<file path="config.mk">
export PLATFORM = asap7
export DESIGN_NAME = pc_fetch_unit
export DESIGN_NICKNAME = d
export VERILOG_FILES = /design/src/rtl/pc_fetch_unit.sv
export SDC_FILE = /design/constraint.sdc
export NUM_CORES = 1
export LEC_CHECK = 0
export BUFFER_PORTS_ARGS = -buffer_cell BUFx2_ASAP7_75t_R
export CAP_MARGIN = 20
export CORE_MARGIN = 1.2
export CORE_UTILIZATION = 51
export CORNER = WC
export CTS_CLUSTER_SIZE = 40
export DETAILED_ROUTE_END_ITERATION = 8
export HOLD_SLACK_MARGIN = 12.0
export PLACE_DENSITY_LB_ADDON = 0.05
export SETUP_SLACK_MARGIN = 50.0
export SYNTH_ARGS = -nofsm -noshare
export SYNTH_HDL_FRONTEND = slang
export SYNTH_SLANG_ARGS = --single-unit
export TNS_END_PERCENT = 50
</file>
<file path="constraint.sdc">
# times in ps, capacitances in fF
create_clock -name clk -period 550 [get_ports clk]
set_input_delay 27.5 -clock clk [delete_from_list [all_inputs] [get_ports clk]]
set_output_delay 27.5 -clock clk [all_outputs]
set_load 0.5 [all_outputs]
</file>
<file path="src/rtl/pc_fetch_unit.sv">
// Purpose   : program-counter register and instruction fetch sequencer (FETCH -> HOLD -> FETCH).
// Latency   : at least 2 cycles per instruction; instr_valid rises the cycle after imem_ack.
// Backpress : instr/pc hold stable in HOLD until instr_ready; a misaligned next_pc halts fetch.
//
// Ports:
//   clk, rst_n            clock, asynchronous active-low reset
//   next_pc               next PC from the next-PC mux, taken when an instruction is accepted
//   imem_req/imem_addr    instruction memory request; imem_addr always mirrors pc
//   imem_ack/imem_rdata   memory response for the outstanding request
//   pc/instr/instr_valid  fetched instruction presented to the datapath
//   instr_ready           datapath accepts the presented instruction
//   retire_count          accepted-instruction counter (wraps)
//   fault/fault_code      sticky halt indication: 01 misaligned next_pc, 10 fetch timeout
//
// Build option: define FETCH_TIMEOUT_EN to halt with fault_code 10 when memory
// fails to acknowledge within TIMEOUT_CYCLES fetch cycles.

module pc_fetch_unit #(
    parameter logic [31:0] RESET_PC       = 32'h0000_0000,
    parameter int          TIMEOUT_CYCLES = 16
) (
    input  logic        clk,
    input  logic        rst_n,
    input  logic [31:0] next_pc,
    output logic        imem_req,
    output logic [31:0] imem_addr,
    input  logic        imem_ack,
    input  logic [31:0] imem_rdata,
    output logic [31:0] pc,
    output logic [31:0] instr,
    output logic        instr_valid,
    input  logic        instr_ready,
    output logic [31:0] retire_count,
    output logic        fault,
    output logic [1:0]  fault_code
);

    localparam logic [1:0] FETCH = 2'd0;
    localparam logic [1:0] HOLD  = 2'd1;
    localparam logic [1:0] HALT  = 2'd2;

    localparam logic [1:0] CODE_MISALIGN = 2'b01;
    localparam logic [1:0] CODE_TIMEOUT  = 2'b10;

    // A zero or negative timeout cannot be honoured; stop elaboration early.
    if (TIMEOUT_CYCLES < 1) begin : g_bad_timeout
        $error("pc_fetch_unit: TIMEOUT_CYCLES must be at least 1");
    end

    logic [1:0]  state_q;
    logic [31:0] pc_q;
    logic [31:0] instr_q;
    logic [31:0] retire_q;
    logic        fault_q;
    logic [1:0]  code_q;
    // Cleared by reset, set by the first clock edge afterwards. Keeps imem_req low
    // while reset is asserted and until the first edge after release, so the first
    // request cycle always starts cleanly at RESET_PC.
    logic        run_q;

`ifdef FETCH_TIMEOUT_EN
    localparam int            CW      = (TIMEOUT_CYCLES > 1) ? $clog2(TIMEOUT_CYCLES) : 1;
    localparam logic [CW-1:0] TO_LAST = CW'(TIMEOUT_CYCLES - 1);
    logic [CW-1:0] wait_q;
`endif

    assign imem_req     = run_q && (state_q == FETCH);
    assign imem_addr    = pc_q;
    assign pc           = pc_q;
    assign instr        = instr_q;
    assign instr_valid  = (state_q == HOLD);
    assign retire_count = retire_q;
    assign fault        = fault_q;
    assign fault_code   = code_q;

    always_ff @(posedge clk or negedge rst_n) begin
        if (!rst_n) begin
            state_q  <= FETCH;
            pc_q     <= RESET_PC;
            instr_q  <= 32'h0;
            retire_q <= 32'h0;
            fault_q  <= 1'b0;
            code_q   <= 2'b00;
            run_q    <= 1'b0;
`ifdef FETCH_TIMEOUT_EN
            wait_q   <= '0;
`endif
        end else begin
            run_q <= 1'b1;
            case (state_q)
                FETCH: begin
                    // Responses are only meaningful while a request is actually out.
                    if (run_q) begin
                        if (imem_ack) begin
                            instr_q <= imem_rdata;
                            state_q <= HOLD;
                        end
`ifdef FETCH_TIMEOUT_EN
                        else if (wait_q == TO_LAST) begin
                            state_q <= HALT;
                            fault_q <= 1'b1;
                            code_q  <= CODE_TIMEOUT;
                        end else begin
                            wait_q <= wait_q + 1'b1;
                        end
`endif
                    end
                end
                HOLD: begin
                    if (instr_ready) begin
                        // The instruction retires even when its successor is misaligned;
                        // pc still takes next_pc so the offending address is visible.
                        pc_q     <= next_pc;
                        retire_q <= retire_q + 32'd1;
                        if (next_pc[1:0] == 2'b00) begin
                            state_q <= FETCH;
`ifdef FETCH_TIMEOUT_EN
                            wait_q  <= '0;
`endif
                        end else begin
                            state_q <= HALT;
                            fault_q <= 1'b1;
                            code_q  <= CODE_MISALIGN;
                        end
                    end
                end
                HALT: begin
                    // Frozen until reset.
                end
                default: begin
                    state_q <= HALT;
                end
            endcase
        end
    end

endmodule

</file>
==> reports/qor.csv, run 1 <==
stage;metric;value;unit
route;vias per cell;5.65;
floorplan;IO Pins;201;
worst_hold_path;Worst Hold Depth;5;
route;Routed Antenna Nets;0;
sta;Final Hold Viols;0;
setup_path;R2R Setup Slk;58;ps
setup_path;WS Path Type;flop to flop;
setup_path;worst r2r dst;retire_count[31];
cells_and_area;share of layout cells above drive strength 1;48.9;%
sta;post-route setup TNS;0;ps
cells_and_area;Antenna diodes;0;
sta;max-slew violation count;0;
floorplan;CORE AREA;130;um2
setup_path;crit path launch type;flop;
synthesis;Yosys top cell by area;DFFASRHQNx1;
route;vias;5838;
setup_path;CP Max Fanout;4;
clock_network;CTS Buffer Depth;2;
setup_path;CP endpoint kind;flop;
route;WL M3;845;um
synthesis;Primary FF master, synth;DFFASRHQNx1;
sta;Max-slew headroom;51.0;%
cells_and_area;Multi-input gate area;22.1;um2
power_and_ir_drop;sequential power share;50.8;%
power_and_ir_drop;Max IR drop VDD;0.00176;V
floorplan;row cnt;42;
route;Routed WL per cell;1.68;um
synthesis;Seq cells post-synth;100;
worst_hold_path;Hold WC Path Type;input pin to flop;
setup_path;WP data required;622;ps
synthesis;Area contributors post-synth;DFFASRHQNx1 (56%), NOR2x1 (8.7%), AO21x1 (8.3%);
clock_network;Skew-Pair Late Insertion Delay;96;ps
synthesis;async set-reset flop share out of synthesis;100;%
clock_network;clk sinks;100;
cells_and_area;Synth-to-Final Area Change;51.8;%
route;WL M4;194;um
sta;Max Fclk;2030;MHz
grt;Total GRT Usage;10.4;%
cells_and_area;Post-Layout Cell Count;1033;
grt;largest net degree at the start of global routing;67;
grt;vias in the first global route;5588;
route;WL M2;577;um
worst_hold_path;hold_sp;next_pc[1];
cells_and_area;Fill cells;621;
run_status;status;complete, no violations;
synthesis;sequential-to-total area share from yosys stat;55.6;%
route;DR pass1 iterations;4;
route;Routed WL;1.74;mm
power_and_ir_drop;design internal power;0.211;mW
placed_design;Place WS;58.7;ps
synthesis;Syn Area/Cell;0.144;um2
sta;clock skew;7.16;ps
floorplan;Die W;14.0;um
worst_hold_path;Hold Path Sink;fault;
sta;Setup WS post-layout;57.6;ps
cells_and_area;Final nets;1012;
clock_network;CTS root buf;BUFx4;
clock_network;CTS tree;done;
run;Max Cap Violations;0;
synthesis;Cell Area, Synth;68.1;um2
synthesis;yosys warns;1;
clock_network;Resize count post-CTS;0;
synthesis;Yosys cell types;18;
grt;GR Overflow Total;0;
floorplan;Die Area;195;um2
placed_design;port buffer count;199;
setup_path;Worst Path Arrival;564;ps
power_and_ir_drop;PD cells;2750;nW/um2
synthesis;most frequent cell after synthesis;INVx1;
grt;first-pass GRT wire length;2.66;mm
sta;minimum clock period;492;ps
power_and_ir_drop;Leak;1140;nW
sta;unrepaired setup endpoints after global routing;false;
sta;Final Cycle Share;89.5;%
power_and_ir_drop;Logic pwr share;13.8;%
setup_path;FF-to-FF Start;retire_count[10];
setup_path;Worst Reg-to-Reg Cells;6;
power_and_ir_drop;switching pwr;0.0723;mW
clock_network;H-tree Lvls;3;
sta;# setup viols final;0;
sta;Slew @ Worst Pin;157;ps
floorplan;Die Ht;14.0;um
clock_network;clk slew on worst S/H paths;40;ps
power_and_ir_drop;Switching Share;25.4;%
placed_design;dpl hpwl;1.14;mm
cells_and_area;sequential cell area;37.9;um2
synthesis;Post-synth top cells;INVx1 (101), DFFASRHQNx1 (100), NOR2x1 (68), AO21x1 (65), BUFx2 (49);
synthesis;Syn Inst Count;474;
sta;Hold Worst Slack;23.1;ps
placed_design;routability cong.;0.534;
power_and_ir_drop;Tot Pwr;0.284;mW
power_and_ir_drop;clock power share;35.5;%
floorplan;Initial Util;52.2;%
route;post-route DRC violation count;0;
synthesis;Synth top area share;55.6;%
placed_design;Cells after DPL;815;
clock_network;clock buffer count from CTS;9;
route;First DRT Iteration DRCs;124;
worst max-delay path, cell delays in order, from the launching register on:
cell,delay (ps)
DFFASRHQNx1,114
BUFx3,42
OR4x1,67
OR4x1,75
OR4x1,76
OR3x1,52
XNOR2x2,44
repair_timing:
action / CTS / global route
endpoints found under the setup margin: 0 / 1
hold endpoints to repair: 125 / 69
hold buffers: 168 / 29
setup buffers: 0 / 5
layout by cell type, fill, tap and decap left out:
| cell type | Yosys | routed |
|---|---|---|
| TIELOx1 | 1 | 1 |
| INVx1 | 101 | 101 |
| OA21x2 | 1 | 1 |
| BUFx3 | 0 | 2 |
| OR2x2 | 7 | 7 |
| OAI21x1 | 2 | 2 |
| DFFASRHQNx1 | 100 | 100 |
| NAND2x1 | 2 | 2 |
| OR5x1 | 6 | 6 |
| AND3x1 | 2 | 2 |
| INVx3 | 0 | 2 |
| AND2x2 | 4 | 4 |
| BUFx4 | 0 | 10 |
| BUFx6f | 0 | 3 |
| TIEHIx1 | 1 | 101 |
| OR4x1 | 18 | 18 |
| BUFx2 | 49 | 402 |
| AO21x1 | 65 | 65 |
| BUFx10 | 0 | 3 |
| BUFx8 | 0 | 2 |
| XNOR2x2 | 28 | 28 |
| XNOR2x1 | 2 | 2 |
| OR3x1 | 17 | 17 |
| NOR2x1 | 68 | 68 |
cells by family after synthesis:
kind of cell	Yosys count	share of synthesized area, %
flip-flops	100	55.6
AO/OA/AOI/OAI	68	8.84
AND/OR/NAND/NOR	124	16.6
buffers and inverters	150	11.7
XOR/XNOR	30	7.10
other	2	0.128
per-stage QoR:
step	cell area, um2	utilization [%]
CTS	101	77.3
global route	103	79.3
floorplan	72.5	-
global placement	86.7	66.4
detailed placement	86.7	66.4
finish	103	79.3
sequential cells by signal, summed over array words and instances, names as in the netlist:
name          count
imem_addr        32
instr            32
run_q             1
state_q           2
fault             1
retire_count     32
layer usage:
metal | up-vias | global-route usage, %
M7 | - | 0
M6 | 0 | 0
M5 | 2 | 4.93
M4 | 124 | 3.46
M3 | 462 | 20.5
M2 | 3000 | 22.5
M1 | 2250 | -
power groups by stage:
stage	registers, mW	logic [mW]	clock network [mW]
finish	0.144	0.0391	0.101
global route	0.144	0.0415	0.108
CTS	0.144	0.0357	0.102
detailed placement	0.149	0.0250	0
global placement	0.149	0.0250	0
floorplan	0.148	0.0109	0
layout make-up:
type	count	share of cell area, %
repair buffers	408	29.1
clock inverters	2	0.141
well taps	84	2.37
tie cells	102	4.31
inverters	101	4.27
flip-flops and latches	100	36.7
multi-input cells	222	21.4
clock buffers	14	1.72
worst max-delay path by stage:
stage	from	to	slack, ps	cells past startpoint
after global routing	retire_count[10]	retire_count[23]	46	6
after CTS	retire_count[10]	retire_count[20]	55	5
after floorplan	retire_count[13]	retire_count[20]	79	5
after global placement	retire_count[13]	retire_count[20]	64	5
final	retire_count[10]	retire_count[31]	58	6
after detailed placement	retire_count[13]	retire_count[20]	59	5
Power figures use the tool's default switching activity.
==> inputs of run 2 (changes only) <==
CORE_ASPECT_RATIO = 0.9   (was unset)
==> run 2 against run 1 <==
Against the previous run: power shrank 3.3%; hold slack worse by 5.8 ps; combinational power shrank 2%; clock power decreased by 9%; sequential power about the same; register-to-register slack improved by 5 ps; wire length rose by 1.2%; setup slack better by 4.9 ps; critical path type unchanged.
==> reports/qor.csv, run 2 (synthesis results as in run 1) <==
stage;metric;value;unit
placed_design;dpl hpwl;1.14;mm
route;First DRT Iteration DRCs;121;
route;Routed WL per cell;1.72;um
floorplan;Die W;14.6;um
grt;GR Overflow Total;0;
cells_and_area;most frequent cells in the layout;BUFx2 (398), INVx1 (101), TIEHIx1 (101);
clock_network;Resize count post-CTS;0;
cells_and_area;Final nets;1007;
placed_design;port buffer count;199;
sta;minimum clock period;488;ps
floorplan;Initial Util;52.2;%
setup_path;Worst Path Arrival;552;ps
floorplan;IO Pins;201;
power_and_ir_drop;PD cells;2680;nW/um2
floorplan;Die Area;195;um2
sta;Final Hold Viols;0;
run;Max Cap Violations;0;
route;vias per cell;5.82;
route;DR pass1 iterations;4;
clock_network;clock buffer count from CTS;9;
grt;first-pass GRT wire length;2.68;mm
cells_and_area;most common cell after layout, fill and taps aside;BUFx2;
run_status;status;complete, no violations;
setup_path;WS Path Type;flop to flop;
cells_and_area;share of layout cells above drive strength 1;48.5;%
route;post-route DRC violation count;0;
clock_network;CTS tree;done;
setup_path;WP data required;615;ps
grt;Total GRT Usage;10.6;%
worst_hold_path;Hold WC Path Type;input pin to async pin;
grt;largest net degree at the start of global routing;60;
cells_and_area;Synth-to-Final Area Change;50.5;%
clock_network;Skew-Pair Late Insertion Delay;95;ps
setup_path;CP Max Fanout;6;
sta;clock skew;5.99;ps
power_and_ir_drop;Leak;1120;nW
sta;Max Fclk;2050;MHz
clock_network;clk slew on worst S/H paths;39;ps
route;Routed Antenna Nets;0;
grt;vias in the first global route;5634;
clock_network;H-tree Lvls;3;
placed_design;Cells after DPL;811;
cells_and_area;Post-Layout Cell Count;1022;
floorplan;CORE AREA;131;um2
sta;Hold Worst Slack;17.2;ps
floorplan;row cnt;40;
sta;# setup viols final;0;
power_and_ir_drop;Max IR drop VDD;0.00140;V
sta;Setup WS post-layout;62.5;ps
floorplan;Die Ht;13.4;um
sta;post-route setup TNS;0;ps
setup_path;CP endpoint kind;flop;
cells_and_area;post-layout util;78.5;%
clock_network;CTS root buf;BUFx4;
sta;Final Cycle Share;88.6;%
sta;max-slew violation count;0;
sta;Max-slew headroom;29.5;%
route;Routed WL;1.76;mm
placed_design;Place WS;62.8;ps
sta;Slew @ Worst Pin;226;ps
clock_network;CTS Buffer Depth;2;
setup_path;crit path launch type;flop;
cells_and_area;Antenna diodes;0;
route;vias;5949;
placed_design;routability cong.;0.565;
clock_network;clk sinks;100;
sta;unrepaired setup endpoints after global routing;false;
[run 2: cell types whose count changed in the layout (fill, tap and decap cells not counted), sizes merged]
cell  before  now
INV      103  102
BUF      422  416
[run 2: cell type report]
cell class	instances	area [um2]
clock buffers	13	1.55
clock inverters	1	0.0729
fillers	629	28.1
inverters	101	4.42
multi-input cells	222	22.1
flip-flops and latches	100	37.9
well taps	80	2.33
tie cells	102	4.46
repair buffers	403	29.7
[run 2: worst paths after layout]
path                                        from          endpoint  slack (ps)  cells past startpoint
worst max-delay path            retire_count[10]  retire_count[20]          62                      5
worst min-delay path                       rst_n        state_q[0]          17                      4
worst max register to register  retire_count[10]  retire_count[20]          62                      5
worst min register to register             fault             fault          82                      1
max in group asynchronous                  rst_n  retire_count[17]         476                      4
min in group clk                        imem_ack        state_q[0]          20                      3
[run 2: timing repair]
action / 4_1_cts / 5_1_grt
setup buffers: 0 / 3
hold endpoints to repair: 125 / 69
setup endpoints to repair: 0 / 1
hold buffers: 168 / 26
[run 2: where the power goes]
group          total [mW]  internal [mW]  switching, mW
logic              0.0382         0.0208         0.0166
registers           0.144          0.141        0.00295
clock network      0.0920         0.0406         0.0514
total               0.275          0.203         0.0710
[run 2: worst max-delay path, cell delays in order, from the launching register on]
cell,delay [ps]
DFFASRHQNx1,117
OR4x1,76
OR5x1,75
OR4x1,82
OR5x1,86
XNOR2x1,21
[run 2: stage by stage]
step	cell area [um2]	power (mW)
after CTS	100	0.273
after detailed placement	86.5	0.174
after global placement	86.5	0.173
after floorplan	72.5	0.159
after global routing	103	0.282
final	103	0.275
[run 2: metal layers]
| metal | GRT usage [%] | wire length [um] | vias to the layer above |
|---|---|---|---|
| M1 | - | - | 2236 |
| M2 | 22.3 | 585 | 3114 |
| M3 | 21.7 | 854 | 475 |
| M4 | 3.68 | 205 | 124 |
| M5 | 4.66 | 114 | 0 |
| M6 | 0 | 0 | 0 |
| M7 | 0 | 0 | - |
==> inputs of run 3 (changes only) <==
ABC_AREA = 1   (was unset)
CORE_UTILIZATION = 52   (was 51)
==> run 3 against run 2 <==
Against the previous run: sequential power down 31%; final area up 5.8%; wire length up 6.4%; core utilization down 3.4 points; final cell count up 5.5%; combinational power down 24%; synthesized area up 13%; non-clock buffer count down 35; first-iteration DRC count up 55%; hold slack better by 8.2 ps; clock skew up 0.86 ps.
==> reports/qor.csv, run 3 <==
stage;metric;value;unit
sta;# setup viols final;0;
sta;max-slew violation count;0;
synthesis;Yosys top cell by area;DFFASRHQNx1;
cells_and_area;Synth-to-Final Area Change;41.1;%
worst_hold_path;hold_sp;imem_rdata[23];
setup_path;crit path launch type;flop;
clock_network;CTS tree;done;
setup_path;Worst Reg-to-Reg Cells;5;
floorplan;Initial Util;53.2;%
clock_network;H-tree Lvls;3;
setup_path;Worst Path Arrival;440;ps
sta;Final Cycle Share;85.0;%
grt;largest net degree at the start of global routing;52;
setup_path;CP Max Fanout;33;
sta;unrepaired setup endpoints after global routing;false;
clock_network;clk sinks;100;
sta;clock skew;6.85;ps
floorplan;Die Ht;13.9;um
run_status;status;complete, no violations;
clock_network;CTS root buf;BUFx4;
grt;vias in the first global route;6145;
synthesis;Cell Area, Synth;76.9;um2
worst_hold_path;Hold WC Path Type;input pin to flop;
setup_path;FF-to-FF Start;state_q[1];
setup_path;cell mode on critical path;BUFx2;
worst_hold_path;Hold Path Sink;instr[23];
clock_network;clk slew on worst S/H paths;44;ps
setup_path;WP data required;523;ps
synthesis;Synth top area share;49.3;%
setup_path;Critical Path Max Stage Delay;124;ps
route;vias;6291;
synthesis;most frequent cell after synthesis;INVx1;
grt;GR Overflow Total;0;
cells_and_area;share of layout cells above drive strength 1;46.3;%
sta;Final Hold Viols;0;
clock_network;clock buffer count from CTS;9;
synthesis;Primary FF master, synth;DFFASRHQNx1;
sta;Max-slew headroom;40.6;%
route;First DRT Iteration DRCs;188;
power_and_ir_drop;Leak;1340;nW
route;DR pass1 iterations;4;
sta;minimum clock period;468;ps
synthesis;Syn Area/Cell;0.137;um2
synthesis;sequential-to-total area share from yosys stat;49.3;%
worst_hold_path;Worst Hold Depth;5;
setup_path;CP endpoint kind;output port;
synthesis;yosys warns;1;
synthesis;Area contributors post-synth;DFFASRHQNx1 (49%), AO21x1 (7.5%), INVx1 (6.5%);
synthesis;Seq cells post-synth;100;
floorplan;Die Area;212;um2
placed_design;dpl hpwl;1.28;mm
setup_path;CP cell instances;AND3x1, BUFx2, BUFx2;
route;post-route DRC violation count;0;
setup_path;WS Path Type;flop to output port;
floorplan;Die W;15.2;um
floorplan;CORE AREA;145;um2
sta;Max Fclk;2140;MHz
setup_path;worst path bufs/invs;2;
sta;post-route setup TNS;0;ps
power_and_ir_drop;PD cells;2030;nW/um2
grt;Total GRT Usage;10.8;%
cells_and_area;most frequent cells in the layout;BUFx2 (365), INVx1 (114), TIEHIx1 (101);
cells_and_area;Final nets;1058;
run;Max Cap Violations;0;
route;Routed WL;1.87;mm
synthesis;async set-reset flop share out of synthesis;100;%
route;Routed WL per cell;1.74;um
setup_path;Worst path depth;3;
power_and_ir_drop;Max IR drop VDD;0.00122;V
route;Routed Antenna Nets;0;
clock_network;CTS Buffer Depth;2;
synthesis;Yosys cell types;27;
sta;Hold Worst Slack;25.4;ps
synthesis;Syn Inst Count;562;
floorplan;row cnt;42;
placed_design;routability cong.;0.527;
route;vias per cell;5.84;
setup_path;Crit-path slowest cell;DFFASRHQNx1;
synthesis;Post-synth top cells;INVx1 (115), DFFASRHQNx1 (100), AO21x1 (66), NOR2x1 (50), BUFx2 (45);
floorplan;IO Pins;201;
setup_path;worst r2r dst;imem_addr[5];
sta;Slew @ Worst Pin;190;ps
placed_design;port buffer count;199;
grt;first-pass GRT wire length;2.95;mm
cells_and_area;Antenna diodes;0;
clock_network;Skew-Pair Late Insertion Delay;97;ps
cells_and_area;most common cell after layout, fill and taps aside;BUFx2;
clock_network;post-CTS setup buffer count;0;
setup_path;R2R Setup Slk;90;ps
setup_path;largest delay contributor family on the critical path;buffers and inverters;
-- run 3: cell count changes after synthesis, moves of 7 or more --
cell and delta:
AND3x1 +37, OR3x1 -16, XOR2x2 +18, AND2x2 +34, INVx1 +14, OR4x1 -18, XNOR2x2 -28, NAND3x1 +13
OR2x2 -7, NAND2x1 +30, NOR2x1 -18
-- run 3: worst max path at each step --
stage                     from  slack [ps]               end
finish              state_q[1]          82          imem_req
global route        state_q[1]          59          imem_req
CTS                 state_q[1]          64      imem_addr[5]
detailed placement  state_q[1]          95      imem_addr[5]
global placement    state_q[1]         105     imem_addr[27]
floorplan           state_q[1]         183  retire_count[28]
-- run 3: area by class of cell --
type                       instances  area [um2]
sequential                       100        37.9
fill                             750        36.0
multi-input combinational        289        29.7
timing repair buffer             368        27.0
inverter                         120        5.37
tie                              102        4.46
tap                               84        2.45
clock buffer                      12        1.34
clock inverter                     3       0.262
-- run 3: logic make-up (layout without fill, tap and decap cells) --
group | count (synthesis) | in the layout | synth area share, %
AO/OA/AOI/OAI | 76 | 76 | 8.99
XOR/XNOR | 22 | 22 | 4.66
buffers and inverters | 171 | 503 | 11.9
flip-flops | 100 | 100 | 49.3
other | 2 | 102 | 0.114
AND/OR/NAND/NOR | 191 | 191 | 25.0
-- run 3: where the power goes --
| group | internal, mW | switching [mW] |
|---|---|---|
| clock network | 0.0363 | 0.0543 |
| logic | 0.0148 | 0.0133 |
| registers | 0.0999 | 0.0000294 |
-- run 3: routing by layer --
layer  vias to the layer above  global-route usage (%)  wire length [um]
M1                        2396                       -                 -
M2                        3301                    24.1               664
M3                         483                    21.7               897
M4                         111                    3.44               211
M5                           0                    3.82                99
M6                           0                       0                 0
M7                           -                       0                 0
-- run 3: repair_timing --
item / CTS / global route
hold endpoints to repair: 118 / 4
hold buffers: 163 / 2
setup endpoints to repair: 0 / 17
-- run 3: worst register-to-register path, stage delays in order (launching register included) --
cell and delay (ps):
DFFASRHQNx1 128, NAND3x2 100, BUFx3 99, AND2x2 56
AO21x1 24, BUFx2 28
-- run 3: stage by stage --
stage          total power [mW]  std cells  utilization, %  cell area, um2  setup slack, ps
2_1_floorplan             0.109        662               -            81.3              183
3_3_place_gp              0.119        898            65.6            94.8              105
3_5_place_dp              0.119        898            65.6            94.8             95.1
4_1_cts                   0.221       1076            75.0             108             64.1
5_1_grt                   0.228       1078            75.1             109             59.0
6_report                  0.220       1078            75.1             109             82.3
